`config.mk`:
```
export PLATFORM = ihp-sg13g2
export DESIGN_NAME = seg7_capture
export DESIGN_NICKNAME = d
export VERILOG_FILES = /design/src/rtl/seg7_capture.sv
export SDC_FILE = /design/constraint.sdc
export NUM_CORES = 1
export LEC_CHECK = 0
export BUFFER_PORTS_ARGS = -buffer_cell sg13g2_buf_2
export CORE_ASPECT_RATIO = 0.9
export CORE_UTILIZATION = 25
export CTS_BUF_LIST = sg13g2_buf_8
export DETAILED_ROUTE_END_ITERATION = 8
export GPL_ROUTABILITY_DRIVEN = 0
export GPL_TIMING_DRIVEN = 0
export PLACE_DENSITY = 0.44
export SETUP_SLACK_MARGIN = 0.3
export SYNTH_ARGS = -nofsm -noshare
export SYNTH_HDL_FRONTEND = slang
export SYNTH_SLANG_ARGS = --single-unit
```
`constraint.sdc`:
```
create_clock -name i_clk -period 1.7 [get_ports i_clk]
set_input_delay 0.085 -clock i_clk [delete_from_list [all_inputs] [get_ports i_clk]]
set_output_delay 0.085 -clock i_clk [all_outputs]
set_load 0.005 [all_outputs]
```
`src/rtl/seg7_capture.sv`:
```
// seg7_capture: decodes six active-low seven-segment buses once stable and checks against an expected word
// Ports:
//   i_clk, i_rst       clock, synchronous active-high reset
//   i_start            arm request, honoured only while idle
//   i_hex_in           NUM_DIGITS segment buses, g..a, active-low, digit 0 in [6:0]
//   i_expected         reference word, sampled on the accepted start edge
//   i_ready            consumer accepts the held result
//   o_value_out        decoded value, digit k in nibble k
//   o_valid            result held and available
//   o_match            value equals reference with no bad glyph and no timeout
//   o_bad_glyph        some digit showed a non-hex pattern
//   o_timeout          capture was forced by the settle time limit
//   o_busy             not idle
module seg7_capture #(
    parameter int NUM_DIGITS     = 6,
    parameter int STABLE_CYCLES  = 4,
    parameter int TIMEOUT_CYCLES = 1024
) (
    input  logic                    i_clk,
    input  logic                    i_rst,
    input  logic                    i_start,
    input  logic [NUM_DIGITS*7-1:0] i_hex_in,
    input  logic [NUM_DIGITS*4-1:0] i_expected,
    input  logic                    i_ready,
    output logic [NUM_DIGITS*4-1:0] o_value_out,
    output logic                    o_valid,
    output logic                    o_match,
    output logic                    o_bad_glyph,
    output logic                    o_timeout,
    output logic                    o_busy
);
    localparam int SW = $clog2(STABLE_CYCLES + 1);
    localparam int TW = $clog2(TIMEOUT_CYCLES + 1);
    localparam logic [1:0] IDLE = 2'd0, SETTLE = 2'd1, HOLD = 2'd2;
    localparam logic [SW-1:0] STABLE_MAX = SW'(STABLE_CYCLES);
    localparam logic [TW-1:0] TIMEOUT_MAX = TW'(TIMEOUT_CYCLES);

    logic [1:0]              r_state;
    logic [NUM_DIGITS*7-1:0] r_snap;
    logic [NUM_DIGITS*4-1:0] r_exp;
    logic [SW-1:0]           r_stable;
    logic [TW-1:0]           r_elapsed;
    logic [NUM_DIGITS*4-1:0] w_val;
    logic [NUM_DIGITS-1:0]   w_bad_d;
    logic [SW-1:0]           w_stable_nxt;
    logic [TW-1:0]           w_elapsed_nxt;
    logic                    w_bad, w_stable_hit, w_timeout_hit, w_enter, w_to, w_match;

    // bit 4 flags a pattern outside the hex glyph set
    function automatic logic [4:0] decode7(input logic [6:0] s);
        case (s)
            7'b1000000: return 5'h00;
            7'b1111001: return 5'h01;
            7'b0100100: return 5'h02;
            7'b0110000: return 5'h03;
            7'b0011001: return 5'h04;
            7'b0010010: return 5'h05;
            7'b0000010: return 5'h06;
            7'b1111000: return 5'h07;
            7'b0000000: return 5'h08;
            7'b0010000: return 5'h09;
            7'b0001000: return 5'h0A;
            7'b0000011: return 5'h0B;
            7'b1000110: return 5'h0C;
            7'b0100001: return 5'h0D;
            7'b0000110: return 5'h0E;
            7'b0001110: return 5'h0F;
            default:    return 5'h10;
        endcase
    endfunction

    // The snapshot after any update always equals i_hex_in, so the live bus is decoded
    // directly for the HOLD entry edge.
    always_comb begin
        w_val   = '0;
        w_bad_d = '0;
        for (int k = 0; k < NUM_DIGITS; k++)
            {w_bad_d[k], w_val[k*4+:4]} = decode7(i_hex_in[k*7+:7]);
    end

    assign w_bad         = |w_bad_d;
    assign w_stable_nxt  = (i_hex_in == r_snap) ? ((r_stable == STABLE_MAX) ? r_stable : r_stable + SW'(1)) : SW'(1);
    assign w_elapsed_nxt = (r_elapsed == TIMEOUT_MAX) ? r_elapsed : r_elapsed + TW'(1);
    assign w_stable_hit  = w_stable_nxt == STABLE_MAX;
    assign w_timeout_hit = w_elapsed_nxt == TIMEOUT_MAX;
    assign w_match       = !w_bad && (w_val == ((r_state == IDLE) ? i_expected : r_exp));
    // a single-sample stability requirement is met by the start edge itself
    assign w_enter       = (r_state == IDLE && i_start && STABLE_CYCLES == 1) ||
                           (r_state == SETTLE && (w_stable_hit || w_timeout_hit));
    assign w_to          = r_state == SETTLE && !w_stable_hit && w_timeout_hit;
    assign o_busy        = r_state != IDLE;

    always_ff @(posedge i_clk) begin
        if (i_rst) begin
            r_state     <= IDLE;
            r_snap      <= '0;
            r_exp       <= '0;
            r_stable    <= '0;
            r_elapsed   <= '0;
            o_value_out <= '0;
            o_valid     <= 1'b0;
            o_match     <= 1'b0;
            o_bad_glyph <= 1'b0;
            o_timeout   <= 1'b0;
        end else begin
            if (r_state == IDLE && i_start) begin
                r_state   <= SETTLE;
                r_snap    <= i_hex_in;
                r_stable  <= SW'(1);
                r_elapsed <= TW'(1);
                r_exp     <= i_expected;
            end
            if (r_state == SETTLE) begin
                r_snap    <= i_hex_in;
                r_stable  <= w_stable_nxt;
                r_elapsed <= w_elapsed_nxt;
            end
            if (w_enter) begin
                r_state     <= HOLD;
                o_value_out <= w_val;
                o_bad_glyph <= w_bad;
                o_match     <= w_match && !w_to;
                o_timeout   <= w_to;
                o_valid     <= 1'b1;
            end
            if (r_state == HOLD && i_ready) begin
                r_state     <= IDLE;
                o_valid     <= 1'b0;
                o_match     <= 1'b0;
                o_bad_glyph <= 1'b0;
                o_timeout   <= 1'b0;
            end
        end
    end
endmodule

```
==> flow_summary.json, run 1 <==
{
  "run_status": "finished, violations left",
  "failed_checks": "max-fanout violations, negative setup slack",
  "grt_max_degree": 17,
  "synth_cells": 1069,
  "insertedDiodeCount": 0,
  "finalCriticalPeriod_ps": 1780,
  "cts_root_buf": "sg13g2_buf_8",
  "tritoncts": "done",
  "maxSlewHeadroom": 0.801,
  "dieWidth_um": 292,
  "tritoncts.num_buffers": 17,
  "ys_top_cells_by_count": "sg13g2_nand2_1, sg13g2_a21oi_1, sg13g2_dfrbpq_1",
  "rsz_0062_raised_after_global_routing": "yes",
  "p_per_area_nw_per_um2": 326,
  "floorplan.io_pins": 99,
  "fp.dieArea_sq_um": 78000,
  "dr_wl_metal3_mm": 21.4,
  "finalCoreUtilization": 0.346,
  "post-route-worst-setup-slack_ps": -81.5,
  "tightest_slew_ps": 499,
  "critPathArrivalTime_ps": 1900,
  "setup_viol": 28,
  "layout-drive-gt1-share": 0.250,
  "totalWireLength_mm": 44.3,
  "grt_util_all_layers": 0.0746,
  "average_wire_per_cell_in_the_routed_design_um": 30.8,
  "synth_flop_cell": "sg13g2_dfrbpq_1",
  "finClkSkew_ps": 6.71,
  "detailroute.wirelength.metal4_um": 938,
  "synth_top_cell_area_share": 0.362,
  "r2r_cells": 14,
  "worst-endpoint-required_ps": 1810,
  "placement.cell_area_sq_um": 17000,
  "multi_input_comb_area_sq_um": 8860,
  "tap_cells": 0,
  "cp_max_fo": 3,
  "detail_route.first_pass.iterations": 4,
  "initial_utilization": 0.256,
  "hold-path-cell-count": 3,
  "ys_ff_latch": 110,
  "hold_viol_final": 0,
  "fmaxAchievable_mhz": 561,
  "first_iter_violations": 447,
  "synthDominantAreaCellType": "sg13g2_dfrbpq_1",
  "layout.filler_cells": 3876,
  "post_route_metal2_wirelength_mm": 21.9,
  "worst_skew_pair.late_latency_ps": 250,
  "syn2layout_area_growth_pct": 35.3,
  "cts.clk_slew.worst_paths_ps": 40,
  "drt_drc_violations_left": 0,
  "mappedNetlistArea_sq_um": 14900,
  "grt_antenna_before_repair": 0,
  "final_min_period_over_clock_period": 1.05,
  "dp_hpwl_mm": 35.2,
  "syn_avg_cell_area_sq_um": 13.9,
  "route.antenna.remaining_nets": 0,
  "synth_seq_area_share": 0.362,
  "grt_pass1_wl_mm": 65.4,
  "pins_over_their_fanout_limit": 1,
  "port_buffers": 76,
  "synth.most_common_cell": "sg13g2_nand2_1",
  "path_class": "reg2reg",
  "holdCritPathClass": "in2reg",
  "globalRouteOverflowTotal": 0,
  "die_h_um": 267,
  "fin_nets": 1495,
  "numClockSinks": 110,
  "avgViaCountPerCell": 5.85,
  "design.core.area_sq_um": 58200,
  "ir_drop_mv": 12.8,
  "synth_area_leaders": "sg13g2_dfrbpq_1, sg13g2_nand2_1, sg13g2_a21oi_1",
  "report.final.slew_viol_count": 0,
  "num_vias": 8408,
  "fin_area_sq_um": 20200,
  "cap_violations": 0,
  "htree_num_levels": 4,
  "area.sequential_sq_um": 5400,
  "std_cell_rows": 60,
  "clock_tree_buf_depth": 2,
  "static-leakage-power_nw": 2490,
  "synthDistinctLibCells": 37,
  "cp-start-kind": "register",
  "yosysWarningCount": 1,
  "number_of_global_route_vias_before_repair": 8673,
  "critPathCaptureType": "register"
}
worst max-delay path: stages (launching register included):
cell and delay [ps]:
sg13g2_dfrbpq_1 200, sg13g2_xor2_1 150, sg13g2_nor4_2 150, sg13g2_nand4_1 140, sg13g2_buf_2 120, sg13g2_buf_1 70
sg13g2_buf_2 70, sg13g2_buf_1 60, sg13g2_buf_1 70, sg13g2_nor4_2 120, sg13g2_a22oi_1 90, sg13g2_buf_4 110
sg13g2_nor2_2 50, sg13g2_nand4_1 130, sg13g2_o21ai_1 110
final cells by class:
type / count / share of cell area
plain buffers: 106 / 0.0753
clock buffers: 17 / 0.0199
clock inverters: 15 / 0.00405
inverters: 22 / 0.00594
multi-input cells: 830 / 0.440
flip-flops and latches: 110 / 0.268
tie cells: 110 / 0.0396
repair buffers: 228 / 0.148
state kept, by name (all words and copies together) (netlist names):
name         count
r_snap          42
o_value_out     24
r_exp           24
r_elapsed       11
r_stable         3
r_state          2
o_bad_glyph      1
o_match          1
o_timeout        1
o_valid          1
routing by layer:
layer / share of wire / global-route usage
Metal5: 0.00041 / 0
Metal4: 0.021 / 0.000216
Metal3: 0.48 / 0.131
Metal2: 0.50 / 0.170
metrics by stage:
stage	setup slack, ps	power [mW]	setup TNS, ps	cells	hold WS, ps
after floorplan	259	4.32	0	1178	191
after global placement	-328	4.62	-14940	1254	264
after detailed placement	-933	4.67	-51570	1331	270
after CTS	-39.4	6.43	-163	1417	0.235
after global routing	-209	6.84	-4350	1438	-0.194
final	-81.5	6.57	-1300	1438	21.8
layout by cell type, fill, tap and decap left out, types with 7 or more instances in the layout:
cell | Yosys | final
sg13g2_nor2b_1 | 37 | 36
sg13g2_dlygate4sd3_1 | 0 | 11
sg13g2_nor3_1 | 24 | 22
sg13g2_or3_1 | 7 | 7
sg13g2_nand3_1 | 29 | 29
sg13g2_nor4_2 | 1 | 13
sg13g2_and4_1 | 8 | 8
sg13g2_nor3_2 | 20 | 22
sg13g2_or2_1 | 18 | 18
sg13g2_xnor2_1 | 13 | 13
sg13g2_buf_4 | 6 | 9
sg13g2_buf_8 | 5 | 57
sg13g2_xor2_1 | 53 | 53
sg13g2_buf_2 | 25 | 108
sg13g2_and2_1 | 22 | 20
sg13g2_a21o_1 | 13 | 13
sg13g2_and3_1 | 12 | 12
sg13g2_nand2_2 | 0 | 47
sg13g2_nand2b_1 | 25 | 25
sg13g2_buf_1 | 66 | 138
sg13g2_mux2_1 | 25 | 25
sg13g2_nand2_1 | 174 | 127
sg13g2_a21oi_2 | 1 | 40
sg13g2_nand3b_1 | 16 | 16
sg13g2_a21oi_1 | 114 | 75
sg13g2_buf_16 | 4 | 28
sg13g2_a22oi_1 | 25 | 25
sg13g2_dfrbpq_1 | 110 | 106
sg13g2_tiehi | 1 | 110
sg13g2_inv_1 | 22 | 37
sg13g2_o21ai_1 | 45 | 45
sg13g2_nor2_2 | 19 | 27
sg13g2_nand4_1 | 26 | 26
sg13g2_nor2_1 | 62 | 54
sg13g2_nor4_1 | 32 | 20
cells by family after synthesis:
family | count (synthesis) | share of synthesized area
AOI/OAI and AO/OA | 205 | 0.134
DFF | 110 | 0.362
other | 1 | 0.000487
muxes | 25 | 0.0304
xor gates and xnor gates | 66 | 0.0643
and+or+nand+nor | 534 | 0.328
buffers and inverters | 128 | 0.0813
repair_timing:
action                                 CTS  global route
hold buffers                             7             4
setup endpoints to repair              109            95
gates resized for setup                171           107
endpoints found under the hold margin    7             4
setup buffers                           47            17
pin swaps                               47            36
path summary, 6_finish.rpt:
| check | from | end | slack [ps] |
|---|---|---|---|
| worst max register to register | r_snap[26] | o_match | -80 |
| worst min register to register | r_snap[28] | r_snap[28] | 300 |
| worst max-delay path | r_snap[26] | o_match | -80 |
| worst min-delay path | i_expected[4] | r_exp[4] | 20 |
report_power, final:
part           internal [mW]  switching, mW
Sequential              3.64         0.0473
Combinational          0.680          0.678
Clock                  0.760          0.767
Total                   5.08           1.49
No activity file was read; power rests on OpenSTA's default activity.
==> run 2, diff against run 1 <==
--- a/config.mk
+++ b/config.mk
@@ -13,6 +13,7 @@
 export GPL_ROUTABILITY_DRIVEN = 0
 export GPL_TIMING_DRIVEN = 0
 export PLACE_DENSITY = 0.44
+export RECOVER_POWER = 25
 export SETUP_SLACK_MARGIN = 0.3
 export SYNTH_ARGS = -nofsm -noshare
 export SYNTH_HDL_FRONTEND = slang
==> run 2 against run 1 <==
The run still ends with max-fanout violations, negative setup slack unresolved. Design area decreased by 0.23%. Cell count unchanged. Die area stayed put. Sequential cell count is the same. Hold slack better by 0.71 ps. Via count fell by 0.26%. Core utilization decreased by 0.081 points. Critical endpoint unchanged. Clock-buffer cell count stayed put.
==> flow_summary.json, run 2 (same netlist as run 1, synthesis figures left out) <==
{
  "run_status": "finished, violations left",
  "failed_checks": "max-fanout violations, negative setup slack",
  "power_report.internal_total_mw": 5.08,
  "layout-drive-gt1-share": 0.232,
  "rsz_0062_raised_after_global_routing": "yes",
  "static-leakage-power_nw": 2490,
  "numClockSinks": 110,
  "slowest_stage": "sg13g2_dfrbpq_1",
  "first_iter_violations": 446,
  "tightest_slew_ps": 506,
  "tritoncts": "done",
  "cp-start-kind": "register",
  "grtUsagemetal3": 0.131,
  "dieWidth_um": 292,
  "grt_util_all_layers": 0.0746,
  "p_per_area_nw_per_um2": 327,
  "syn2layout_area_growth_pct": 35.0,
  "switching_power_mw": 1.49,
  "cp_cell_sequence": "xor2_1 > nor4_2 > nand4_1 > buf_2 > buf_1 > buf_2 > buf_1 > buf_1 > nor4_2 > a22oi_1 > buf_4 > nor2_2 > nand4_1 > o21ai_1",
  "cap_violations": 0,
  "pins_over_their_fanout_limit": 1,
  "globalRouteOverflowTotal": 0,
  "cts.clk_slew.worst_paths_ps": 40,
  "critPathMaxStageDelay_ps": 200,
  "fin_nets": 1495,
  "dp_hpwl_mm": 35.2,
  "totalWireLength_mm": 44.3,
  "final.setup.tns_ps": -1280,
  "final_min_period_over_clock_period": 1.05,
  "insertedDiodeCount": 0,
  "num_vias": 8386,
  "mostFrequentLayoutCell": "sg13g2_buf_1",
  "holdCritPathClass": "in2reg",
  "cp_max_fo": 3,
  "floorplan.io_pins": 99,
  "worst_skew_pair.late_latency_ps": 250,
  "critPathArrivalTime_ps": 1900,
  "clock_tree_buf_depth": 2,
  "tap_cells": 0,
  "port_buffers": 76,
  "cp.buffers_inverters": 6,
  "post-route-worst-setup-slack_ps": -84.7,
  "drt_drc_violations_left": 0,
  "fmaxAchievable_mhz": 560,
  "largestRegisters": "r_snap (42), o_value_out (24), r_exp (24)",
  "gr-usage-metal2": 0.170,
  "design.core.area_sq_um": 58200,
  "worst-endpoint-required_ps": 1810,
  "sw_frac_of_total": 0.227,
  "detail_route.first_pass.iterations": 4,
  "avgViaCountPerCell": 5.83,
  "ir_drop_mv": 12.8,
  "die_h_um": 267,
  "average_wire_per_cell_in_the_routed_design_um": 30.8,
  "fp.dieArea_sq_um": 78000,
  "path_class": "reg2reg",
  "initial_utilization": 0.256,
  "regToRegSetupSlack_ps": -80,
  "seqPwrFrac": 0.561,
  "finalCriticalPeriod_ps": 1780,
  "route.antenna.remaining_nets": 0,
  "power.share.clock": 0.232,
  "crit_family": "simple AND/OR/NAND/NOR gates",
  "groute.layer.metal4.usage": 0.000216,
  "cts_root_buf": "sg13g2_buf_8",
  "grt_max_degree": 17,
  "report.final.slew_viol_count": 0,
  "grt_antenna_before_repair": 0,
  "std_cell_rows": 60,
  "htree_num_levels": 4,
  "hold_viol_final": 0,
  "finalCoreUtilization": 0.345,
  "global_route.peak_usage_layer": "Metal2",
  "combinationalPowerShare": 0.206,
  "flip_flop_count_of_the_largest_register_after_layout": 42,
  "finClkSkew_ps": 7.49,
  "number_of_global_route_vias_before_repair": 8673,
  "tritoncts.num_buffers": 17,
  "mostFrequentLayoutCells": "sg13g2_buf_1, sg13g2_nand2_1, sg13g2_tiehi, sg13g2_dfrbpq_1, sg13g2_buf_2",
  "grt_pass1_wl_mm": 65.4,
  "max_flop_register": "r_snap",
  "setup_viol": 28,
  "maxSlewHeadroom": 0.798,
  "crit_top_cell": "sg13g2_buf_1",
  "critPathCaptureType": "register"
}
-- run 2: repair_timing --
action | 4_1_cts | 5_1_grt
cloned | 0 | 0
endpoints found under the setup margin | 109 | 95
setup buffers | 47 | 17
resized for setup | 171 | 107
hold buffers | 7 | 4
pin swaps | 47 | 36
hold endpoints to repair | 7 | 4
-- run 2: power by group through the flow --
stage | Clock [mW] | Combinational, mW | Sequential, mW
after CTS | 1.56 | 1.19 | 3.68
after global placement | 0 | 0.899 | 3.72
final | 1.53 | 1.36 | 3.69
after detailed placement | 0 | 0.953 | 3.72
after global routing | 1.67 | 1.48 | 3.69
after floorplan | 0 | 0.610 | 3.71
-- run 2: cell type report --
class / count / area, sq um
sequential: 110 / 5400
fill: 3883 / 38100
multi-input combinational: 830 / 8860
tie: 110 / 798
inverter: 22 / 120
buffer: 106 / 1520
timing repair buffer: 228 / 2940
clock inverter: 15 / 81.6
clock buffer: 17 / 401
-- run 2: path summary, 6_finish.rpt --
path	from	end	cells after the start
min	i_expected[4]	r_exp[4]	3
min reg2reg	r_snap[28]	r_snap[28]	2
max reg2reg	r_snap[5]	o_match	14
max	r_snap[5]	o_match	14
-- run 2: per-layer routing --
metal,wire (um),part of all wire
Metal2,21900,0.50
Metal3,21400,0.48
Metal4,889,0.020
Metal5,20,0.00045
-- run 2: worst reg2reg max path: cells and delay by family, from the launching register on --
kind | cells | stage delay [ps]
simple gates | 5 | 620
buf+inv | 6 | 500
xor+xnor | 1 | 130
compound gates | 2 | 210
flops | 1 | 200
-- run 2: stage by stage --
stage	worst slack (ps)	std cells	cell area, sq um	hold slack (ps)	total power, mW
CTS	-39.4	1417	19200	0.235	6.43
finish	-84.7	1438	20100	22.5	6.57
floorplan	259	1178	15700	191	4.32
global route	-209	1438	20100	-0.194	6.84
detailed placement	-933	1331	17000	270	4.67
global placement	-328	1254	16400	264	4.62
==> run 3, diff against run 2 <==
--- a/config.mk
+++ b/config.mk
@@ -18,3 +18,4 @@
 export SYNTH_ARGS = -nofsm -noshare
 export SYNTH_HDL_FRONTEND = slang
 export SYNTH_SLANG_ARGS = --single-unit
+export TNS_END_PERCENT = 50
==> run 3 against run 2 <==
Die area unchanged. The run still ends with max-fanout violations, negative setup slack unresolved. Combinational power decreased by 5%. Critical endpoint unchanged. Hold slack improved by 5.1 ps. Critical path type unchanged. Register-to-register slack got worse by 150 ps. Largest cell class unchanged. Fmax decreased by 7.8%. Design area decreased by 2.6%. Wire length increased by 0.27%. Global-route usage about the same. First-iteration DRC count decreased by 2.5%. Via count decreased by 0.81%. Critical path depth unchanged.
==> flow_summary.json, run 3 (same netlist as run 1, synthesis figures left out) <==
{
  "mostFrequentLayoutCell": "sg13g2_buf_1",
  "globalRouteOverflowTotal": 0,
  "drt_drc_violations_left": 0,
  "p_per_area_nw_per_um2": 328,
  "cts_root_buf": "sg13g2_buf_8",
  "grt_pass1_wl_mm": 65.2,
  "finalCriticalPeriod_ps": 1930,
  "first_iter_violations": 435,
  "grt_max_degree": 17,
  "totalWireLength_mm": 44.4,
  "pins_over_their_fanout_limit": 1,
  "cp_cell_sequence": "xor2_1 > nor4_2 > nand4_1 > buf_2 > buf_1 > buf_1 > buf_1 > buf_1 > nor4_2 > a22oi_1 > buf_4 > nor2_2 > nand4_1 > o21ai_1",
  "syn2layout_area_growth_pct": 31.4,
  "tap_cells": 0,
  "rsz_0062_raised_after_global_routing": "yes",
  "crit_top_cell": "sg13g2_buf_1",
  "cap_violations": 0,
  "dieWidth_um": 292,
  "average_wire_per_cell_in_the_routed_design_um": 31.5,
  "critPathMaxStageDelay_ps": 200,
  "avgViaCountPerCell": 5.91,
  "holdCritPathClass": "in2reg",
  "worst-endpoint-required_ps": 1800,
  "initial_utilization": 0.256,
  "slowest_stage": "sg13g2_nor4_2",
  "layout.filler_cells": 3954,
  "failed_checks": "max-fanout violations, negative setup slack",
  "detail_route.first_pass.iterations": 4,
  "post-route-worst-setup-slack_ps": -235,
  "setup_viol": 32,
  "worst_skew_pair.late_latency_ps": 240,
  "num_vias": 8318,
  "cts.clk_slew.worst_paths_ps": 40,
  "placement.cell_area_sq_um": 17000,
  "hold_viol_final": 0,
  "tritoncts.num_buffers": 17,
  "final_min_period_over_clock_period": 1.14,
  "ir_drop_mv": 4.77,
  "cp-start-kind": "register",
  "path_class": "reg2reg",
  "clock_tree_buf_depth": 2,
  "static-leakage-power_nw": 2500,
  "route.antenna.remaining_nets": 0,
  "pre_cts_slack_ps": -1020,
  "std_cell_rows": 60,
  "grt_antenna_before_repair": 0,
  "report.final.slew_viol_count": 0,
  "fin_area_sq_um": 19600,
  "tritoncts": "done",
  "numClockSinks": 110,
  "dp_hpwl_mm": 35.5,
  "number_of_global_route_vias_before_repair": 8631,
  "critPathCaptureType": "register",
  "dp.cells": 1331,
  "port_buffers": 76,
  "flip_flop_count_of_the_largest_register_after_layout": 42,
  "max_flop_register": "r_snap",
  "mostFrequentLayoutCells": "sg13g2_buf_1, sg13g2_nand2_1, sg13g2_tiehi, sg13g2_dfrbpq_1, sg13g2_buf_2",
  "finClkSkew_ps": 6.24,
  "die_h_um": 267,
  "layout-drive-gt1-share": 0.223,
  "design.core.area_sq_um": 58200,
  "grt_util_all_layers": 0.0748,
  "post_layout_nonfiller_instances": 1408,
  "fp.dieArea_sq_um": 78000,
  "tightest_slew_ps": 508,
  "fmaxAchievable_mhz": 517,
  "fin_nets": 1478,
  "maxSlewHeadroom": 0.797,
  "critPathArrivalTime_ps": 2030,
  "run_status": "finished, violations left",
  "floorplan.io_pins": 99,
  "largestRegisters": "r_snap (42), o_value_out (24), r_exp (24)",
  "insertedDiodeCount": 0,
  "htree_num_levels": 4,
  "cp_max_fo": 3
}
==> run 3: path summary, 6_finish.rpt <==
kind / depth (start not counted) / slack (ps) / to / start
max: 14 / -230 / o_match / r_snap[39]
min: 3 / 30 / r_exp[16] / i_expected[16]
max reg2reg: 14 / -230 / o_match / r_snap[39]
min reg2reg: 2 / 300 / r_exp[14] / r_exp[14]
==> run 3: area by class of cell <==
type | count | area, sq um | area share
multi-input combinational | 830 | 8830 | 0.451
sequential | 110 | 5400 | 0.276
timing repair buffer | 211 | 2540 | 0.130
buffer | 106 | 1490 | 0.0762
tie | 110 | 798 | 0.0408
clock buffer | 17 | 401 | 0.0205
inverter | 22 | 120 | 0.00611
clock inverter | 2 | 10.9 | 0.000556
==> run 3: critical path, delay by kind of cell (launching register included) <==
| family | cells | cell delay (ps) |
|---|---|---|
| flip-flops | 1 | 180 |
| AO/OA/AOI/OAI | 2 | 230 |
| buffers and inverters | 6 | 520 |
| XOR/XNOR | 1 | 130 |
| AND/OR/NAND/NOR | 5 | 730 |
==> run 3: power breakdown <==
part           internal, mW  total, mW  switching [mW]
Clock                 0.735       1.44           0.705
Combinational         0.613       1.29           0.674
Sequential             3.64       3.69          0.0443
Total                  4.99       6.42            1.42
==> run 3: stage by stage <==
stage	setup TNS, ps	hold slack (ps)	utilization	power, mW
global route	-7360	0.248	0.336	6.68
floorplan	0	191	-	4.32
detailed placement	-56360	268	0.291	4.68
finish	-5090	27.6	0.336	6.42
global placement	-11700	265	0.282	4.63
CTS	-1620	0.701	0.320	6.31
==> run 3: routing by layer <==
metal	global-route usage	wire, um
Metal4	0.000433	943
Metal3	0.133	22100
Metal2	0.168	21300
Metal5	0	17
==> run 3: repair_timing <==
action | CTS | global route
hold buffers | 3 | 1
setup buffers | 44 | 10
endpoints found under the hold margin | 3 | 1
gates resized for setup | 121 | 128
pin swaps | 22 | 57
endpoints found under the setup margin | 109 | 89
